<file path="config.mk">
export PLATFORM = asap7
export DESIGN_NAME = sq_issue_scheduler_flat
export DESIGN_NICKNAME = d
export VERILOG_FILES = /design/src/rtl/sq_issue_scheduler_if.sv /design/src/rtl/sq_issue_scheduler.sv /design/src/flat_wrapper.sv
export SDC_FILE = /design/constraint.sdc
export NUM_CORES = 1
export LEC_CHECK = 0
export ABC_AREA = 1
export BUFFER_PORTS_ARGS = -buffer_cell BUFx2_ASAP7_75t_R
export CORE_AREA = 1.5 1.5 5.6 5.8
export CORNER = WC
export DETAILED_ROUTE_END_ITERATION = 6
export DIE_AREA = 0 0 7.1 7.3
export GPL_ROUTABILITY_DRIVEN = 0
export PLACE_DENSITY_LB_ADDON = 0.08
export SYNTH_ARGS = -nofsm -noshare
export SYNTH_HDL_FRONTEND = slang
export SYNTH_SLANG_ARGS = --single-unit
</file>
<file path="constraint.sdc">
# times in ps, capacitances in fF
create_clock -name clk -period 280 [get_ports clk]
set_clock_uncertainty 10 [all_clocks]
set_input_delay 28 -clock clk [delete_from_list [all_inputs] [get_ports clk]]
set_output_delay 28 -clock clk [all_outputs]
set_load 0.5 [all_outputs]
</file>
<file path="src/rtl/sq_issue_scheduler_if.sv">
// rtl/sq_issue_scheduler_if.sv - load/store queue head and subunit issue port bundle
interface sq_issue_scheduler_if;
   logic lq_valid;
   logic lq_store_conflict;
   logic lq_pop;
   logic sq_valid;
   logic sq_empty;
   logic sq_pop;
   logic mem_ready;
   logic issue_valid;
   logic issue_is_store;
   logic fence_req;
   logic fence_ack;

   modport master (
      output lq_valid, lq_store_conflict, sq_valid, sq_empty, mem_ready, fence_req,
      input  lq_pop, sq_pop, issue_valid, issue_is_store, fence_ack
   );

   modport slave (
      input  lq_valid, lq_store_conflict, sq_valid, sq_empty, mem_ready, fence_req,
      output lq_pop, sq_pop, issue_valid, issue_is_store, fence_ack
   );
endinterface

</file>
<file path="src/rtl/sq_issue_scheduler.sv">
// rtl/sq_issue_scheduler.sv - load/store head arbiter for the subunit port with fence drain
// SQ_SCHED_STARVE_EN enables the store starvation counter; without it loads always win in ARB.
module sq_issue_scheduler #(
   parameter int STARVE_LIMIT = 8
) (
   input  logic                  clk,
   input  logic                  rst,
   sq_issue_scheduler_if.slave   bus
);

   typedef enum logic [1:0] {
      ARB   = 2'd0,
      DRAIN = 2'd1,
      ACK   = 2'd2
   } state_t;

   if (STARVE_LIMIT < 1 || STARVE_LIMIT > 255) begin : g_bad_limit
      $error("sq_issue_scheduler: STARVE_LIMIT out of range 1..255");
   end

   state_t state_q, state_d;
   logic   fence_ack_q, fence_ack_d;
   logic   load_ok, store_ok, force_store;
   logic   sel_load, sel_store;

   assign load_ok  = bus.lq_valid & ~bus.lq_store_conflict & (state_q == ARB);
   assign store_ok = bus.sq_valid;

`ifdef SQ_SCHED_STARVE_EN
   localparam int             CW      = $clog2(STARVE_LIMIT + 1);
   localparam logic [CW-1:0]  LIMIT_W = CW'(STARVE_LIMIT);

   logic [CW-1:0] starve_q, starve_d;

   assign force_store = (starve_q == LIMIT_W);

   // Counter only tracks loads that overtook a waiting store; it saturates at the limit.
   always_comb begin
      starve_d = starve_q;
      if (bus.sq_pop || !bus.sq_valid) begin
         starve_d = '0;
      end else if (bus.lq_pop && (starve_q != LIMIT_W)) begin
         starve_d = starve_q + 1'b1;
      end
   end

   always_ff @(posedge clk or posedge rst) begin
      if (rst) begin
         starve_q <= '0;
      end else begin
         starve_q <= starve_d;
      end
   end
`else
   assign force_store = 1'b0;
`endif

   always_comb begin
      sel_load  = 1'b0;
      sel_store = 1'b0;
      case (state_q)
         ARB: begin
            if (force_store && store_ok) begin
               sel_store = 1'b1;
            end else if (load_ok) begin
               sel_load = 1'b1;
            end else if (store_ok) begin
               sel_store = 1'b1;
            end
         end
         DRAIN: sel_store = store_ok;
         default: begin
            sel_load  = 1'b0;
            sel_store = 1'b0;
         end
      endcase
   end

   // Grants are gated by rst so nothing reaches the port while the block is held in reset.
   assign bus.issue_valid    = ~rst & (sel_load | sel_store);
   assign bus.issue_is_store = ~rst & sel_store;
   assign bus.lq_pop         = ~rst & sel_load  & bus.mem_ready;
   assign bus.sq_pop         = ~rst & sel_store & bus.mem_ready;
   assign bus.fence_ack      = fence_ack_q;

   always_comb begin
      state_d = state_q;
      case (state_q)
         ARB:     if (bus.fence_req) state_d = DRAIN;
         DRAIN:   if (bus.sq_empty)  state_d = ACK;
         ACK:     state_d = ARB;
         default: state_d = ARB;
      endcase
      fence_ack_d = (state_d == ACK);
   end

   always_ff @(posedge clk or posedge rst) begin
      if (rst) begin
         state_q     <= ARB;
         fence_ack_q <= 1'b0;
      end else begin
         state_q     <= state_d;
         fence_ack_q <= fence_ack_d;
      end
   end

endmodule

</file>
<file path="src/flat_wrapper.sv">
// flat-port wrapper written by rule: the top's interface ports become plain ports
module sq_issue_scheduler_flat 
#(
   parameter int STARVE_LIMIT = 8
)
  (clk, rst, bus_lq_valid, bus_lq_store_conflict, bus_sq_valid, bus_sq_empty, bus_mem_ready, bus_fence_req, bus_lq_pop, bus_sq_pop, bus_issue_valid, bus_issue_is_store, bus_fence_ack);
  sq_issue_scheduler_if bus_i ();
  input  logic clk;
  input  logic rst;
  input wire logic [$bits(bus_i.lq_valid)-1:0] bus_lq_valid;
  input wire logic [$bits(bus_i.lq_store_conflict)-1:0] bus_lq_store_conflict;
  input wire logic [$bits(bus_i.sq_valid)-1:0] bus_sq_valid;
  input wire logic [$bits(bus_i.sq_empty)-1:0] bus_sq_empty;
  input wire logic [$bits(bus_i.mem_ready)-1:0] bus_mem_ready;
  input wire logic [$bits(bus_i.fence_req)-1:0] bus_fence_req;
  output wire logic [$bits(bus_i.lq_pop)-1:0] bus_lq_pop;
  output wire logic [$bits(bus_i.sq_pop)-1:0] bus_sq_pop;
  output wire logic [$bits(bus_i.issue_valid)-1:0] bus_issue_valid;
  output wire logic [$bits(bus_i.issue_is_store)-1:0] bus_issue_is_store;
  output wire logic [$bits(bus_i.fence_ack)-1:0] bus_fence_ack;
  assign bus_i.lq_valid = bus_lq_valid;
  assign bus_i.lq_store_conflict = bus_lq_store_conflict;
  assign bus_i.sq_valid = bus_sq_valid;
  assign bus_i.sq_empty = bus_sq_empty;
  assign bus_i.mem_ready = bus_mem_ready;
  assign bus_i.fence_req = bus_fence_req;
  assign bus_lq_pop = bus_i.lq_pop;
  assign bus_sq_pop = bus_i.sq_pop;
  assign bus_issue_valid = bus_i.issue_valid;
  assign bus_issue_is_store = bus_i.issue_is_store;
  assign bus_fence_ack = bus_i.fence_ack;
  sq_issue_scheduler #(.STARVE_LIMIT(STARVE_LIMIT)) u_core (.clk(clk), .rst(rst), .bus(bus_i));
endmodule
</file>
== Word-level counts from Yosys, hierarchy flattened ==
Cells that the tools add are included.

* Input port bits: 8
* Output and inout bits: 5
* Logic and storage cells: 23
* Flip-flop bits (word level): 3

* Reductions and logical operators: 1
* Eq/ne operators: 2
* Multiplexer cells: 8
* Bitwise logic cells: 10

{| class="wikitable"
|+ Operators with widths
! cell !! number
|-
| $and 1x1->1 || 7
|-
| $mux 1 || 4
|-
| $mux 2 || 2
|-
| $pmux 2 s2 || 1
|-
| $eq 2x1->1 const B || 1
|-
| $eq 2x2->1 const B || 1
|-
| $logic_not 2->1 || 1
|-
| $not 1->1 || 2
|-
| $pmux 1 s2 || 1
|-
| $or 1x1->1 || 1
|}

== Longest topological paths before layout ==
Gate-level depths: netlist of run 1.

* Depth in word-level cells: 7
* Depth in mapped cells: 3
* Mapped depth without buffers: 3

== Worst setup path after synthesis of run 1 ==
Ideal clock, no wire load.

* Path type: register -> output
* Start point: register, netlist name u_core.bus.fence_ack
* End point: output bus_lq_pop
* Stages on the path, launching flop included: 3
* Buffers on the path: 0
* Path slack: 34.6 ps
* Arrival time: 207.4 ps
* Cells stage by stage: DFFASRHQNx1 NAND2x1 NOR3x1

{| class="wikitable"
|+ RTL lines
! element !! RTL line !! text
|-
| end, declared || flat_wrapper.sv:16 || <nowiki>output wire logic [$bits(bus_i.lq_pop)-1:0] bus_lq_pop;</nowiki>
|}

==> report_table.html, run 1 <==
<table>
<tr><th>Metric</th><th>Value</th></tr>
<tr><th colspan="2">Run status</th></tr>
<tr><td>Status</td><td>complete, but fails checks</td></tr>
<tr><td>Failing checks</td><td>setup timing</td></tr>
<tr><th colspan="2">Logic synthesis</th></tr>
<tr><td>Share of synthesized area occupied by flip-flops and latches</td><td>28.7%</td></tr>
<tr><td>Most common flop cell mapped by yosys</td><td>DFFASRHQNx1_ASAP7_75t_R</td></tr>
<tr><td>Share of Yosys cell area claimed by the top area cell type</td><td>between 20% and 30%</td></tr>
<tr><td>Top post-synthesis cells by count</td><td>3 x INVx1_ASAP7_75t_R, 2 x DFFASRHQNx1_ASAP7_75t_R, 2 x NAND2x1_ASAP7_75t_R, 2 x NOR2x1_ASAP7_75t_R, 2 x NOR3x1_ASAP7_75t_R</td></tr>
<tr><td>Leading post-synthesis cells by cell area</td><td>DFFASRHQNx1_ASAP7_75t_R 29%, NOR3x1_ASAP7_75t_R 12%, NAND3x2_ASAP7_75t_R 11%, NAND2x1_ASAP7_75t_R 6.6%, NOR2x1_ASAP7_75t_R 6.6%</td></tr>
<tr><td>Number of register bits inferred by synthesis</td><td>2</td></tr>
<tr><td>Fraction of synthesis flops using an asynchronous set or reset pin</td><td>100%</td></tr>
<tr><td>Number of distinct standard cells referenced by the synthesized netlist</td><td>14</td></tr>
<tr><td>Largest area contributor in the netlist</td><td>DFFASRHQNx1_ASAP7_75t_R</td></tr>
<tr><td>Number of standard cells after synthesis</td><td>20</td></tr>
<tr><td>Most used standard cell by instance count after synthesis</td><td>INVx1_ASAP7_75t_R</td></tr>
<tr><td>Count of yosys warnings during synthesis</td><td>1</td></tr>
<tr><td>Synthesized area divided by synthesized cell count</td><td>approximately 0.13 µm²</td></tr>
<tr><td>Total standard cell area after synthesis</td><td>roughly 2.6 µm²</td></tr>
<tr><th colspan="2">Clock network</th></tr>
<tr><td>Clock insertion delay at the later pin of the skew report</td><td>about 47 ps</td></tr>
<tr><td>CTS H-tree lvls</td><td>1</td></tr>
<tr><td>Number of buffers inserted during clock tree synthesis</td><td>3</td></tr>
<tr><td>Clk sinks</td><td>2</td></tr>
<tr><td>Root cell of the clock tree</td><td>BUFx2_ASAP7_75t_R</td></tr>
<tr><td>Clock input transition at the sequential cells of the worst setup and hold paths</td><td>approximately 10 ps</td></tr>
<tr><td>Longest Clk Path Bufs</td><td>2</td></tr>
<tr><td>TritonCTS clock tree</td><td>done</td></tr>
<tr><th colspan="2">Setup path</th></tr>
<tr><td>Critical Path Sink Type</td><td>output port</td></tr>
<tr><td>Top fanout value on the critical path</td><td>3</td></tr>
<tr><td>Slack of the worst reg-to-reg path</td><td>between 10 and 15 ps</td></tr>
<tr><td>Startpoint of the most critical register-to-register path</td><td>u_core.bus.fence_ack$_DFF_PP0_</td></tr>
<tr><td>Data required, critical path</td><td>~240 ps</td></tr>
<tr><td>Endpoint of the worst register-to-register path</td><td>u_core.state_q[0]$_DFF_PP0_</td></tr>
<tr><td>Worst setup path category</td><td>flop to output port</td></tr>
<tr><td>Startpoint type of the worst setup path</td><td>flop</td></tr>
<tr><td>R2r worst-path depth</td><td>4</td></tr>
<tr><td>Data arrival time of the critical path</td><td>between 200 and 300 ps</td></tr>
<tr><th colspan="2">Layout</th></tr>
<tr><td>Number of diodes</td><td>0</td></tr>
<tr><td>Final Non-Filler Cells</td><td>69</td></tr>
<tr><td>Final cell area excluding filler cells</td><td>approximately 4.9 µm²</td></tr>
<tr><td>Final cell utilization of the core</td><td>a little under a third</td></tr>
<tr><td>Area growth syn-to-layout</td><td>86.7%</td></tr>
<tr><td>Proportion of layout cells with a drive suffix above 1</td><td>between 50% and 60%</td></tr>
<tr><td>NumNets Final</td><td>between 40 and 50</td></tr>
<tr><th colspan="2">Timing</th></tr>
<tr><td>Worst-case headroom to the max-slew limit</td><td>74.5%</td></tr>
<tr><td>Number of hold violations in the final report</td><td>0</td></tr>
<tr><td>Actual slew at the worst max-slew pin</td><td>about 81 ps</td></tr>
<tr><td>Worst hold slack</td><td>4.15 ps</td></tr>
<tr><td>Post-route fraction of the period consumed by the critical path</td><td>109%</td></tr>
<tr><td>Max Clock Freq</td><td>3290 MHz</td></tr>
<tr><td>Setup repair after global routing missed its margin</td><td>yes</td></tr>
<tr><td>Final-report setup violation count</td><td>5</td></tr>
<tr><td>Period minus WS final</td><td>304 ps</td></tr>
<tr><td>Worst-case setup margin in the final layout</td><td>-24.0 ps</td></tr>
<tr><td>Count of final max-slew check failures</td><td>0</td></tr>
<tr><th colspan="2">Power</th></tr>
<tr><td>Net switching power figure</td><td>roughly 15 µW</td></tr>
<tr><td>Internal portion of total power</td><td>between 20 and 30 µW</td></tr>
<tr><td>IR Drop Worst-Case VDD</td><td>1.31 mV</td></tr>
<tr><td>Sequential share of power</td><td>29.8%</td></tr>
<tr><td>Leakage power</td><td>47.1 nW</td></tr>
<tr><td>Power Density</td><td>about 8400 mW/mm²</td></tr>
<tr><td>Fraction of power consumed by the clock network</td><td>roughly 28%</td></tr>
<tr><td>Power share of the combinational group</td><td>42.0%</td></tr>
<tr><td>Switching fraction of total power</td><td>~36%</td></tr>
<tr><th colspan="2">Detailed routing</th></tr>
<tr><td>DRT iter0 DRCs</td><td>0</td></tr>
<tr><td>Detailed Routing Iterations Pass 1</td><td>1</td></tr>
<tr><td>Ratio of routed vias to standard cells</td><td>3.33</td></tr>
<tr><td>Drt total wl</td><td>approximately 56 µm</td></tr>
<tr><td>ANT nets after route</td><td>0</td></tr>
<tr><td>Routed len/inst</td><td>around 0.8 µm</td></tr>
<tr><td>Number of DRC violations after detailed routing</td><td>0</td></tr>
<tr><td>Vias post-DR</td><td>between 200 and 250</td></tr>
<tr><th colspan="2">Hold path</th></tr>
<tr><td>Min-delay worst type</td><td>input pin to async pin</td></tr>
<tr><th colspan="2">Flow run</th></tr>
<tr><td>Count of max-cap constraint violations</td><td>0</td></tr>
<tr><th colspan="2">Placement</th></tr>
<tr><td>Placed instance count</td><td>64</td></tr>
<tr><td>Place WS</td><td>between 15 and 20 ps</td></tr>
<tr><td>Placement-stage cell area</td><td>~4.5 µm²</td></tr>
<tr><td>Placed wire-length estimate after detailed placement</td><td>54.1 µm</td></tr>
<tr><td>Count of buffers inserted at the top-level ports</td><td>12</td></tr>
<tr><th colspan="2">Die</th></tr>
<tr><td>Die height</td><td>7.30 µm</td></tr>
<tr><td>Top Ports</td><td>13</td></tr>
<tr><td>Total number of placement rows</td><td>15</td></tr>
<tr><td>Die Wd</td><td>~7.1 µm</td></tr>
<tr><td>Effective utilization at floorplan</td><td>16.1%</td></tr>
<tr><td>Area inside the core boundary</td><td>roughly 16 µm²</td></tr>
<tr><td>Die area</td><td>between 50 and 60 µm²</td></tr>
<tr><th colspan="2">Global routing</th></tr>
<tr><td>Wire length of the first global-routing pass</td><td>between 100 and 150 µm</td></tr>
<tr><td>Number of global-route vias before repair</td><td>around 250</td></tr>
<tr><td>Overflow left after global routing</td><td>0</td></tr>
<tr><td>Total routing resource utilization after global routing</td><td>under 10%</td></tr>
<tr><td>Pin count of the biggest net entering global routing</td><td>5</td></tr>
</table>
power groups by stage:
stage | registers (mW) | clock network, mW | logic, mW
3_3_place_gp | 0.0124 | 0 | 0.0168
4_1_cts | 0.0124 | 0.0119 | 0.0175
3_5_place_dp | 0.0124 | 0 | 0.0169
2_1_floorplan | 0.0129 | 0 | 0.0106
5_1_grt | 0.0127 | 0.0130 | 0.0186
6_report | 0.0123 | 0.0117 | 0.0173
how the worst max path moves through the flow:
stage / startpoint / slack (ps) / cells past startpoint / end
CTS: u_core.bus.fence_ack$_DFF_PP0_ / -28 / 3 / bus_sq_pop
global route: u_core.bus.fence_ack$_DFF_PP0_ / -38 / 3 / bus_sq_pop
global placement: u_core.bus.fence_ack$_DFF_PP0_ / 15 / 4 / u_core.state_q[0]$_DFF_PP0_
finish: u_core.bus.fence_ack$_DFF_PP0_ / -24 / 3 / bus_lq_pop
detailed placement: u_core.bus.fence_ack$_DFF_PP0_ / 16 / 4 / u_core.state_q[0]$_DFF_PP0_
floorplan: u_core.bus.fence_ack$_DFF_PP0_ / 35 / 2 / bus_lq_pop
per-layer routing:
metal | track usage [%] | up-vias | wire [µm]
M1 | - | 97 | -
M6 | 0 | 0 | 0
M3 | 2.46 | 16 | 20
M7 | 0 | - | 0
M2 | 2.73 | 107 | 22
M4 | 1.62 | 10 | 7
M5 | 2.04 | 0 | 6
placed cells by master (no fill, tap or decap):
master,instances
AOI21x1_ASAP7_75t_R,1
AND3x1_ASAP7_75t_R,1
BUFx3_ASAP7_75t_R,4
INVx1_ASAP7_75t_R,3
INVx3_ASAP7_75t_R,1
NOR3x1_ASAP7_75t_R,2
NOR2x1_ASAP7_75t_R,2
DFFASRHQNx1_ASAP7_75t_R,2
NAND3x2_ASAP7_75t_R,1
NAND2x1_ASAP7_75t_R,2
OAI21x1_ASAP7_75t_R,1
NAND3x1_ASAP7_75t_R,1
BUFx2_ASAP7_75t_R,14
OA21x2_ASAP7_75t_R,1
INVx4_ASAP7_75t_R,1
TIEHIx1_ASAP7_75t_R,2
sequential cells by signal, indices dropped and copies added (netlist names):
name / cells
u_core.bus.fence_ack: 1
u_core.state_q: 1
worst max-delay path, stage by stage, from the launching register on:
cell and delay, ps:
DFFASRHQNx1_ASAP7_75t_R 114, NAND2x1_ASAP7_75t_R 45, NOR3x1_ASAP7_75t_R 29, BUFx3_ASAP7_75t_R 30
final cells by class:
cell class                      instances  area [µm²]
Multi-Input combinational cell         12        1.55
Fill cell                             104        11.5
Tie cell                                2      0.0875
Timing Repair Buffer                   15        1.15
Sequential cell                         2       0.758
Tap cell                               30       0.875
Inverter                                5       0.292
Clock buffer                            3       0.219
metrics by stage:
| step | setup TNS (ps) | power [mW] |
|---|---|---|
| floorplan | 0 | 0.0235 |
| global placement | 0 | 0.0292 |
| detailed placement | 0 | 0.0293 |
| CTS | -118 | 0.0419 |
| global route | -166 | 0.0443 |
| finish | -99.9 | 0.0413 |
cells by family (layout without fill, tap and decap cells):
logic type | Yosys count | count (layout) | share of synthesized area (%)
compound gates | 3 | 3 | 12.7
flops | 2 | 2 | 28.7
other cells | 1 | 2 | 1.66
buf+inv | 5 | 23 | 11.0
simple gates | 9 | 9 | 45.9
what timing repair did:
item,in CTS,in global routing
gates cloned,0,0
hold buffers,1,1
resized for setup,4,0
endpoints found under the setup margin,5,5
hold endpoints to repair,2,1
setup buffers,0,0
pin swaps,2,0
(Power assumes the default switching activity.)
==> run 2: changes to the inputs <==
- clock period: 280 -> 355 ps (I/O delays scaled with it)
==> run 2 against run 1 <==
Effect of this change: critical path type unchanged; register-to-register slack improved by 74 ps; combinational power decreased by 23%; the run now ends clean; sequential share of layout area grew 0.42 points; wire length is 7.1% higher; largest power group unchanged.
==> report_table.html, run 2 (synthesis results as in run 1) <==
<table>
<tr><th>Metric</th><th>Value</th></tr>
<tr><th colspan="2">Power</th></tr>
<tr><td>Power Density</td><td>roughly 6700 mW/mm²</td></tr>
<tr><td>Design Power</td><td>32.2 µW</td></tr>
<tr><td>Leakage power</td><td>42.7 nW</td></tr>
<tr><td>Power share of the combinational group</td><td>about two fifths</td></tr>
<tr><td>IR Drop Worst-Case VDD</td><td>~0.99 mV</td></tr>
<tr><td>Switching fraction of total power</td><td>between 30 and 40%</td></tr>
<tr><td>Fraction of power consumed by the clock network</td><td>28.5%</td></tr>
<tr><td>Net switching power figure</td><td>between 10 and 15 µW</td></tr>
<tr><td>Sequential share of power</td><td>between 30% and 40%</td></tr>
<tr><td>Internal portion of total power</td><td>just over 20 µW</td></tr>
<tr><th colspan="2">Detailed routing</th></tr>
<tr><td>Drt total wl</td><td>60 µm</td></tr>
<tr><td>DRT M2 WL</td><td>22 µm</td></tr>
<tr><td>DRT iter0 DRCs</td><td>7</td></tr>
<tr><td>Sum of M4 wire segment lengths after detailed routing</td><td>9 µm</td></tr>
<tr><td>Wire length on M3</td><td>21 µm</td></tr>
<tr><td>Ratio of routed vias to standard cells</td><td>~3.3</td></tr>
<tr><td>Vias post-DR</td><td>between 200 and 250</td></tr>
<tr><td>Number of DRC violations after detailed routing</td><td>0</td></tr>
<tr><td>Routed len/inst</td><td>about 0.88 µm</td></tr>
<tr><td>ANT nets after route</td><td>0</td></tr>
<tr><td>Detailed Routing Iterations Pass 1</td><td>2</td></tr>
<tr><th colspan="2">Timing</th></tr>
<tr><td>Final-report setup violation count</td><td>0</td></tr>
<tr><td>Post-route fraction of the period consumed by the critical path</td><td>approximately nine tenths</td></tr>
<tr><td>Count of final max-slew check failures</td><td>0</td></tr>
<tr><td>Max Clock Freq</td><td>3110 MHz</td></tr>
<tr><td>Total negative slack</td><td>0 ps</td></tr>
<tr><td>Setup repair after global routing missed its margin</td><td>no</td></tr>
<tr><td>Worst-case headroom to the max-slew limit</td><td>74.2%</td></tr>
<tr><td>Actual slew at the worst max-slew pin</td><td>roughly 83 ps</td></tr>
<tr><td>Number of hold violations in the final report</td><td>0</td></tr>
<tr><td>Period minus WS final</td><td>approximately 320 ps</td></tr>
<tr><th colspan="2">Global routing</th></tr>
<tr><td>Overflow left after global routing</td><td>0</td></tr>
<tr><td>Number of global-route vias before repair</td><td>around 260</td></tr>
<tr><td>Total routing resource utilization after global routing</td><td>between 1.5 and 2%</td></tr>
<tr><td>Wire length of the first global-routing pass</td><td>around 100 µm</td></tr>
<tr><td>Pin count of the biggest net entering global routing</td><td>5</td></tr>
<tr><th colspan="2">Setup path</th></tr>
<tr><td>Critical Path Sink Type</td><td>output port</td></tr>
<tr><td>Startpoint type of the worst setup path</td><td>flop</td></tr>
<tr><td>Data arrival time of the critical path</td><td>276 ps</td></tr>
<tr><td>Slack of the worst reg-to-reg path</td><td>a little under 90 ps</td></tr>
<tr><td>Top fanout value on the critical path</td><td>3</td></tr>
<tr><td>Data required, critical path</td><td>roughly 310 ps</td></tr>
<tr><td>Worst setup path category</td><td>flop to output port</td></tr>
<tr><th colspan="2">Clock network</th></tr>
<tr><td>Clock insertion delay at the later pin of the skew report</td><td>47 ps</td></tr>
<tr><td>CTS H-tree lvls</td><td>1</td></tr>
<tr><td>Clock input transition at the sequential cells of the worst setup and hold paths</td><td>10 ps</td></tr>
<tr><td>Number of buffers inserted during clock tree synthesis</td><td>3</td></tr>
<tr><td>Root cell of the clock tree</td><td>BUFx2_ASAP7_75t_R</td></tr>
<tr><td>TritonCTS clock tree</td><td>done</td></tr>
<tr><td>Clk sinks</td><td>2</td></tr>
<tr><td>Longest Clk Path Bufs</td><td>2</td></tr>
<tr><th colspan="2">Layout</th></tr>
<tr><td>Final Non-Filler Cells</td><td>68</td></tr>
<tr><td>Final cell utilization of the core</td><td>a little under 30%</td></tr>
<tr><td>Final cell area excluding filler cells</td><td>roughly 4.8 µm²</td></tr>
<tr><td>Commonest cells after routing, fill and taps aside</td><td>17 x BUFx2_ASAP7_75t_R, 3 x INVx1_ASAP7_75t_R</td></tr>
<tr><td>Number of diodes</td><td>0</td></tr>
<tr><td>NumNets Final</td><td>48</td></tr>
<tr><td>Area growth syn-to-layout</td><td>81.8%</td></tr>
<tr><td>Commonest non-fill, non-tap cell in the layout</td><td>BUFx2_ASAP7_75t_R</td></tr>
<tr><td>Proportion of layout cells with a drive suffix above 1</td><td>55.3%</td></tr>
<tr><th colspan="2">Die</th></tr>
<tr><td>Die area</td><td>about 52 µm²</td></tr>
<tr><td>Area inside the core boundary</td><td>roughly 16 µm²</td></tr>
<tr><td>Die Wd</td><td>7.10 µm</td></tr>
<tr><td>Die height</td><td>~7.3 µm</td></tr>
<tr><td>Top Ports</td><td>13</td></tr>
<tr><td>Effective utilization at floorplan</td><td>about 16%</td></tr>
<tr><td>Total number of placement rows</td><td>15</td></tr>
<tr><th colspan="2">Placement</th></tr>
<tr><td>Placement-stage cell area</td><td>between 4 and 5 µm²</td></tr>
<tr><td>Placed instance count</td><td>63</td></tr>
<tr><td>Placed wire-length estimate after detailed placement</td><td>between 50 and 60 µm</td></tr>
<tr><td>Count of buffers inserted at the top-level ports</td><td>12</td></tr>
<tr><th colspan="2">Run status</th></tr>
<tr><td>Status</td><td>finished, final reports clean</td></tr>
<tr><th colspan="2">Hold path</th></tr>
<tr><td>Min-delay worst type</td><td>input pin to flop</td></tr>
<tr><th colspan="2">Flow run</th></tr>
<tr><td>Count of max-cap constraint violations</td><td>0</td></tr>
</table>
[run 2: cell types whose count changed in the layout (fill, tap and decap cells not counted)]
cell,previous run,this run
BUFx2_ASAP7_75t_R,14,17
BUFx3_ASAP7_75t_R,4,0
[run 2: layout make-up]
cell class	count	area [µm²]
Timing Repair Buffer	14	1.02
Inverter	5	0.292
Tap cell	30	0.875
Sequential cell	2	0.758
Fill cell	100	11.6
Tie cell	2	0.0875
Multi-Input combinational cell	12	1.55
Clock buffer	3	0.219
[run 2: timing repair]
action / 4_1_cts / 5_1_grt
resized for setup: 0 / 0
setup endpoints to repair: 0 / 1
hold buffers: 1 / 0
setup buffers: 0 / 1
hold endpoints to repair: 2 / 0
[run 2: stage by stage]
step,hold slack [ps],setup WS [ps]
after CTS,8.46,7.31
final,8.95,33.4
after global placement,36.1,60.2
after global routing,6.83,21.0
after detailed placement,36.4,59.4
after floorplan,5.14,102
[run 2: path summary, 6_finish.rpt]
path,from,end,cells past startpoint
setup / recovery,u_core.bus.fence_ack$_DFF_PP0_,bus_lq_pop,3
hold / removal,bus_sq_empty,u_core.bus.fence_ack$_DFF_PP0_,2
setup reg to reg,u_core.bus.fence_ack$_DFF_PP0_,u_core.state_q[0]$_DFF_PP0_,4
hold reg to reg,u_core.state_q[0]$_DFF_PP0_,u_core.bus.fence_ack$_DFF_PP0_,2
max in group asynchronous,rst,u_core.bus.fence_ack$_DFF_PP0_,3
min in group asynchronous,rst,u_core.state_q[0]$_DFF_PP0_,3
[run 2: layer usage]
metal / vias up / GRT usage [%] / part of all wire [%]
M1: 96 / - / -
M2: 104 / 2.80 / 37
M3: 16 / 2.65 / 35
M4: 7 / 1.78 / 15
M5: 0 / 2.04 / 12
M6: 0 / 0 / 0
M7: - / 0 / 0
[run 2: critical path, stage by stage (launching register included)]
cell and delay (ps):
DFFASRHQNx1_ASAP7_75t_R 114, NAND2x1_ASAP7_75t_R 49, NOR3x1_ASAP7_75t_R 32, BUFx2_ASAP7_75t_R 34
[run 2: power groups by stage]
| stage | Sequential, mW | Clock (mW) | Combinational [mW] |
|---|---|---|---|
| after global placement | 0.0104 | 0 | 0.0121 |
| final | 0.00972 | 0.00918 | 0.0133 |
| after CTS | 0.0104 | 0.00940 | 0.0123 |
| after detailed placement | 0.0105 | 0 | 0.0121 |
| after global routing | 0.00995 | 0.0101 | 0.0143 |
| after floorplan | 0.0101 | 0 | 0.00836 |
==> run 3: changes to the inputs <==
- BUFFER_PORTS_ARGS: -buffer_cell BUFx2_ASAP7_75t_R -> default
- DONT_BUFFER_PORTS: default -> 1
- clock period: 355 -> 400 ps (I/O delays scaled with it)
==> run 3 against run 2 <==
Effect of this change: die area stayed put; first-iteration DRC count shrank 86%; final area decreased by 15%; sequential share of layout area grew 2.8 points; power fell by 20%; core utilization is 4.4 points lower; clock power down 12%; setup slack gained 51 ps; global-route usage down 0.31 points; critical path type unchanged.
==> report_table.html, run 3 (synthesis results as in run 1) <==
<table>
<tr><th>Metric</th><th>Value</th></tr>
<tr><th colspan="2">Run status</th></tr>
<tr><td>Status</td><td>finished, final reports clean</td></tr>
<tr><th colspan="2">Setup path</th></tr>
<tr><td>Data arrival time of the critical path</td><td>between 200 and 300 ps</td></tr>
<tr><td>Slowest stage cell on the critical path</td><td>DFFASRHQNx1_ASAP7_75t_R</td></tr>
<tr><td>Cells traversed along the worst timing path</td><td>NAND2x1 &gt; NOR3x1</td></tr>
<tr><td>Slack of the worst reg-to-reg path</td><td>around 160 ps</td></tr>
<tr><td>Worst setup path category</td><td>flop to output port</td></tr>
<tr><td>R2r worst-path depth</td><td>3</td></tr>
<tr><td>Top fanout value on the critical path</td><td>4</td></tr>
<tr><td>Data required, critical path</td><td>350 ps</td></tr>
<tr><td>Endpoint of the worst register-to-register path</td><td>u_core.state_q[0]$_DFF_PP0_</td></tr>
<tr><td>Stage delay of the slowest cell on the critical path</td><td>129 ps</td></tr>
<tr><td>Startpoint type of the worst setup path</td><td>flop</td></tr>
<tr><td>Critical Path Sink Type</td><td>output port</td></tr>
<tr><td>Startpoint of the most critical register-to-register path</td><td>u_core.bus.fence_ack$_DFF_PP0_</td></tr>
<tr><th colspan="2">Timing</th></tr>
<tr><td>Worst-case setup margin in the final layout</td><td>~85 ps</td></tr>
<tr><td>Actual slew at the worst max-slew pin</td><td>about 110 ps</td></tr>
<tr><td>Number of hold violations in the final report</td><td>0</td></tr>
<tr><td>Post-route fraction of the period consumed by the critical path</td><td>roughly four fifths</td></tr>
<tr><td>Total negative slack</td><td>0 ps</td></tr>
<tr><td>Max Clock Freq</td><td>approximately 3200 MHz</td></tr>
<tr><td>Worst-case headroom to the max-slew limit</td><td>around 65%</td></tr>
<tr><td>Setup repair after global routing missed its margin</td><td>no</td></tr>
<tr><td>Final-report setup violation count</td><td>0</td></tr>
<tr><td>Period minus WS final</td><td>about 320 ps</td></tr>
<tr><td>Count of final max-slew check failures</td><td>0</td></tr>
<tr><td>Worst hold slack</td><td>13.5 ps</td></tr>
<tr><th colspan="2">Clock network</th></tr>
<tr><td>Clock insertion delay at the later pin of the skew report</td><td>between 40 and 50 ps</td></tr>
<tr><td>Root cell of the clock tree</td><td>BUFx2_ASAP7_75t_R</td></tr>
<tr><td>Number of buffers inserted during clock tree synthesis</td><td>3</td></tr>
<tr><td>TritonCTS clock tree</td><td>done</td></tr>
<tr><td>Number of resized instances in the post-cts repair step</td><td>0</td></tr>
<tr><td>Clock input transition at the sequential cells of the worst setup and hold paths</td><td>around 10 ps</td></tr>
<tr><td>CTS H-tree lvls</td><td>1</td></tr>
<tr><td>Longest Clk Path Bufs</td><td>2</td></tr>
<tr><td>Clk sinks</td><td>2</td></tr>
<tr><th colspan="2">Detailed routing</th></tr>
<tr><td>Wire length on M3</td><td>approximately 14 µm</td></tr>
<tr><td>Detailed Routing Iterations Pass 1</td><td>2</td></tr>
<tr><td>Drt total wl</td><td>between 50 and 60 µm</td></tr>
<tr><td>ANT nets after route</td><td>0</td></tr>
<tr><td>Vias post-DR</td><td>approximately 190</td></tr>
<tr><td>Ratio of routed vias to standard cells</td><td>3.22</td></tr>
<tr><td>Routed len/inst</td><td>about 0.95 µm</td></tr>
<tr><td>Max Used Layer</td><td>M5</td></tr>
<tr><td>DRT M2 WL</td><td>roughly 21 µm</td></tr>
<tr><td>Number of DRC violations after detailed routing</td><td>0</td></tr>
<tr><td>DRT iter0 DRCs</td><td>1</td></tr>
<tr><td>Sum of M4 wire segment lengths after detailed routing</td><td>~9 µm</td></tr>
<tr><th colspan="2">Die</th></tr>
<tr><td>Die height</td><td>7.30 µm</td></tr>
<tr><td>Area inside the core boundary</td><td>16.4 µm²</td></tr>
<tr><td>Die Wd</td><td>slightly above 7 µm</td></tr>
<tr><td>Effective utilization at floorplan</td><td>between 10% and 20%</td></tr>
<tr><td>Top Ports</td><td>13</td></tr>
<tr><td>Total number of placement rows</td><td>15</td></tr>
<tr><td>Die area</td><td>approximately 52 µm²</td></tr>
<tr><th colspan="2">Layout</th></tr>
<tr><td>Number of diodes</td><td>0</td></tr>
<tr><td>Commonest cells after routing, fill and taps aside</td><td>7 x BUFx2_ASAP7_75t_R, 3 x INVx1_ASAP7_75t_R</td></tr>
<tr><td>Commonest non-fill, non-tap cell in the layout</td><td>BUFx2_ASAP7_75t_R</td></tr>
<tr><td>Area growth syn-to-layout</td><td>54.1%</td></tr>
<tr><td>Final cell area excluding filler cells</td><td>4.07 µm²</td></tr>
<tr><td>Final cell utilization of the core</td><td>between 20% and 30%</td></tr>
<tr><td>NumNets Final</td><td>38</td></tr>
<tr><td>Final Non-Filler Cells</td><td>between 50 and 60</td></tr>
<tr><td>Proportion of layout cells with a drive suffix above 1</td><td>between 30% and 40%</td></tr>
<tr><th colspan="2">Hold path</th></tr>
<tr><td>Launch point of the worst hold path</td><td>bus_sq_empty</td></tr>
<tr><td>End point of the worst hold path</td><td>u_core.bus.fence_ack$_DFF_PP0_</td></tr>
<tr><td>Min-delay worst type</td><td>input pin to flop</td></tr>
<tr><td>Cell count of the worst hold path</td><td>2</td></tr>
<tr><th colspan="2">Power</th></tr>
<tr><td>Leakage power</td><td>slightly below 30 nW</td></tr>
<tr><td>IR Drop Worst-Case VDD</td><td>~0.71 mV</td></tr>
<tr><td>Design Power</td><td>25.8 µW</td></tr>
<tr><td>Power Density</td><td>between 6000 and 7000 mW/mm²</td></tr>
<tr><th colspan="2">Placement</th></tr>
<tr><td>Placed wire-length estimate after detailed placement</td><td>just over 50 µm</td></tr>
<tr><td>Place WS</td><td>around 130 ps</td></tr>
<tr><td>Placement-stage cell area</td><td>~3.6 µm²</td></tr>
<tr><td>Placed instance count</td><td>51</td></tr>
<tr><td>Count of buffers inserted at the top-level ports</td><td>0</td></tr>
<tr><th colspan="2">Global routing</th></tr>
<tr><td>Total routing resource utilization after global routing</td><td>1.50%</td></tr>
<tr><td>Overflow left after global routing</td><td>0</td></tr>
<tr><td>Pin count of the biggest net entering global routing</td><td>5</td></tr>
<tr><td>Number of global-route vias before repair</td><td>226</td></tr>
<tr><td>Wire length of the first global-routing pass</td><td>around 84 µm</td></tr>
<tr><th colspan="2">Flow run</th></tr>
<tr><td>Count of max-cap constraint violations</td><td>0</td></tr>
</table>
## run 3: cell types whose count changed in the layout (fill, tap and decap cells not counted)
| cell | before | now |
|---|---|---|
| BUFx2_ASAP7_75t_R | 17 | 7 |
## run 3: how the worst max path moves through the flow
stage,cells after the start,startpoint,endpoint
5_1_grt,2,u_core.bus.fence_ack$_DFF_PP0_,bus_lq_pop
3_3_place_gp,2,u_core.bus.fence_ack$_DFF_PP0_,bus_lq_pop
6_report,2,u_core.bus.fence_ack$_DFF_PP0_,bus_lq_pop
3_5_place_dp,2,u_core.bus.fence_ack$_DFF_PP0_,bus_lq_pop
4_1_cts,2,u_core.bus.fence_ack$_DFF_PP0_,bus_lq_pop
2_1_floorplan,2,u_core.bus.fence_ack$_DFF_PP0_,bus_lq_pop
## run 3: where the power goes
group / internal, mW / total [mW] / switching [mW]
Sequential: 0.00643 / 0.00915 / 0.00271
Clock: 0.00582 / 0.00810 / 0.00228
Combinational: 0.00395 / 0.00854 / 0.00456
Total: 0.0162 / 0.0258 / 0.00956
## run 3: timing repair
action                    in CTS  in global routing
hold buffers                   4                  0
setup buffers                  0                  0
hold endpoints to repair       4                  0
## run 3: layout make-up
cell class	count	area [µm²]
inverter	5	0.292
tap	30	0.875
fill	85	12.3
multi-input combinational	12	1.55
timing repair buffer	4	0.292
sequential	2	0.758
clock buffer	3	0.219
tie	2	0.0875
## run 3: metal layers
layer / global-route usage, % / vias to the layer above
M1: - / 75
M2: 2.52 / 86
M3: 1.77 / 19
M4: 1.54 / 7
M5: 1.95 / 0
M6: 0 / 0
M7: 0 / -
## run 3: critical path: cells and delay by family (launching register included)
family / cells / cell delay, ps
flops: 1 / 129
simple gates: 2 / 89
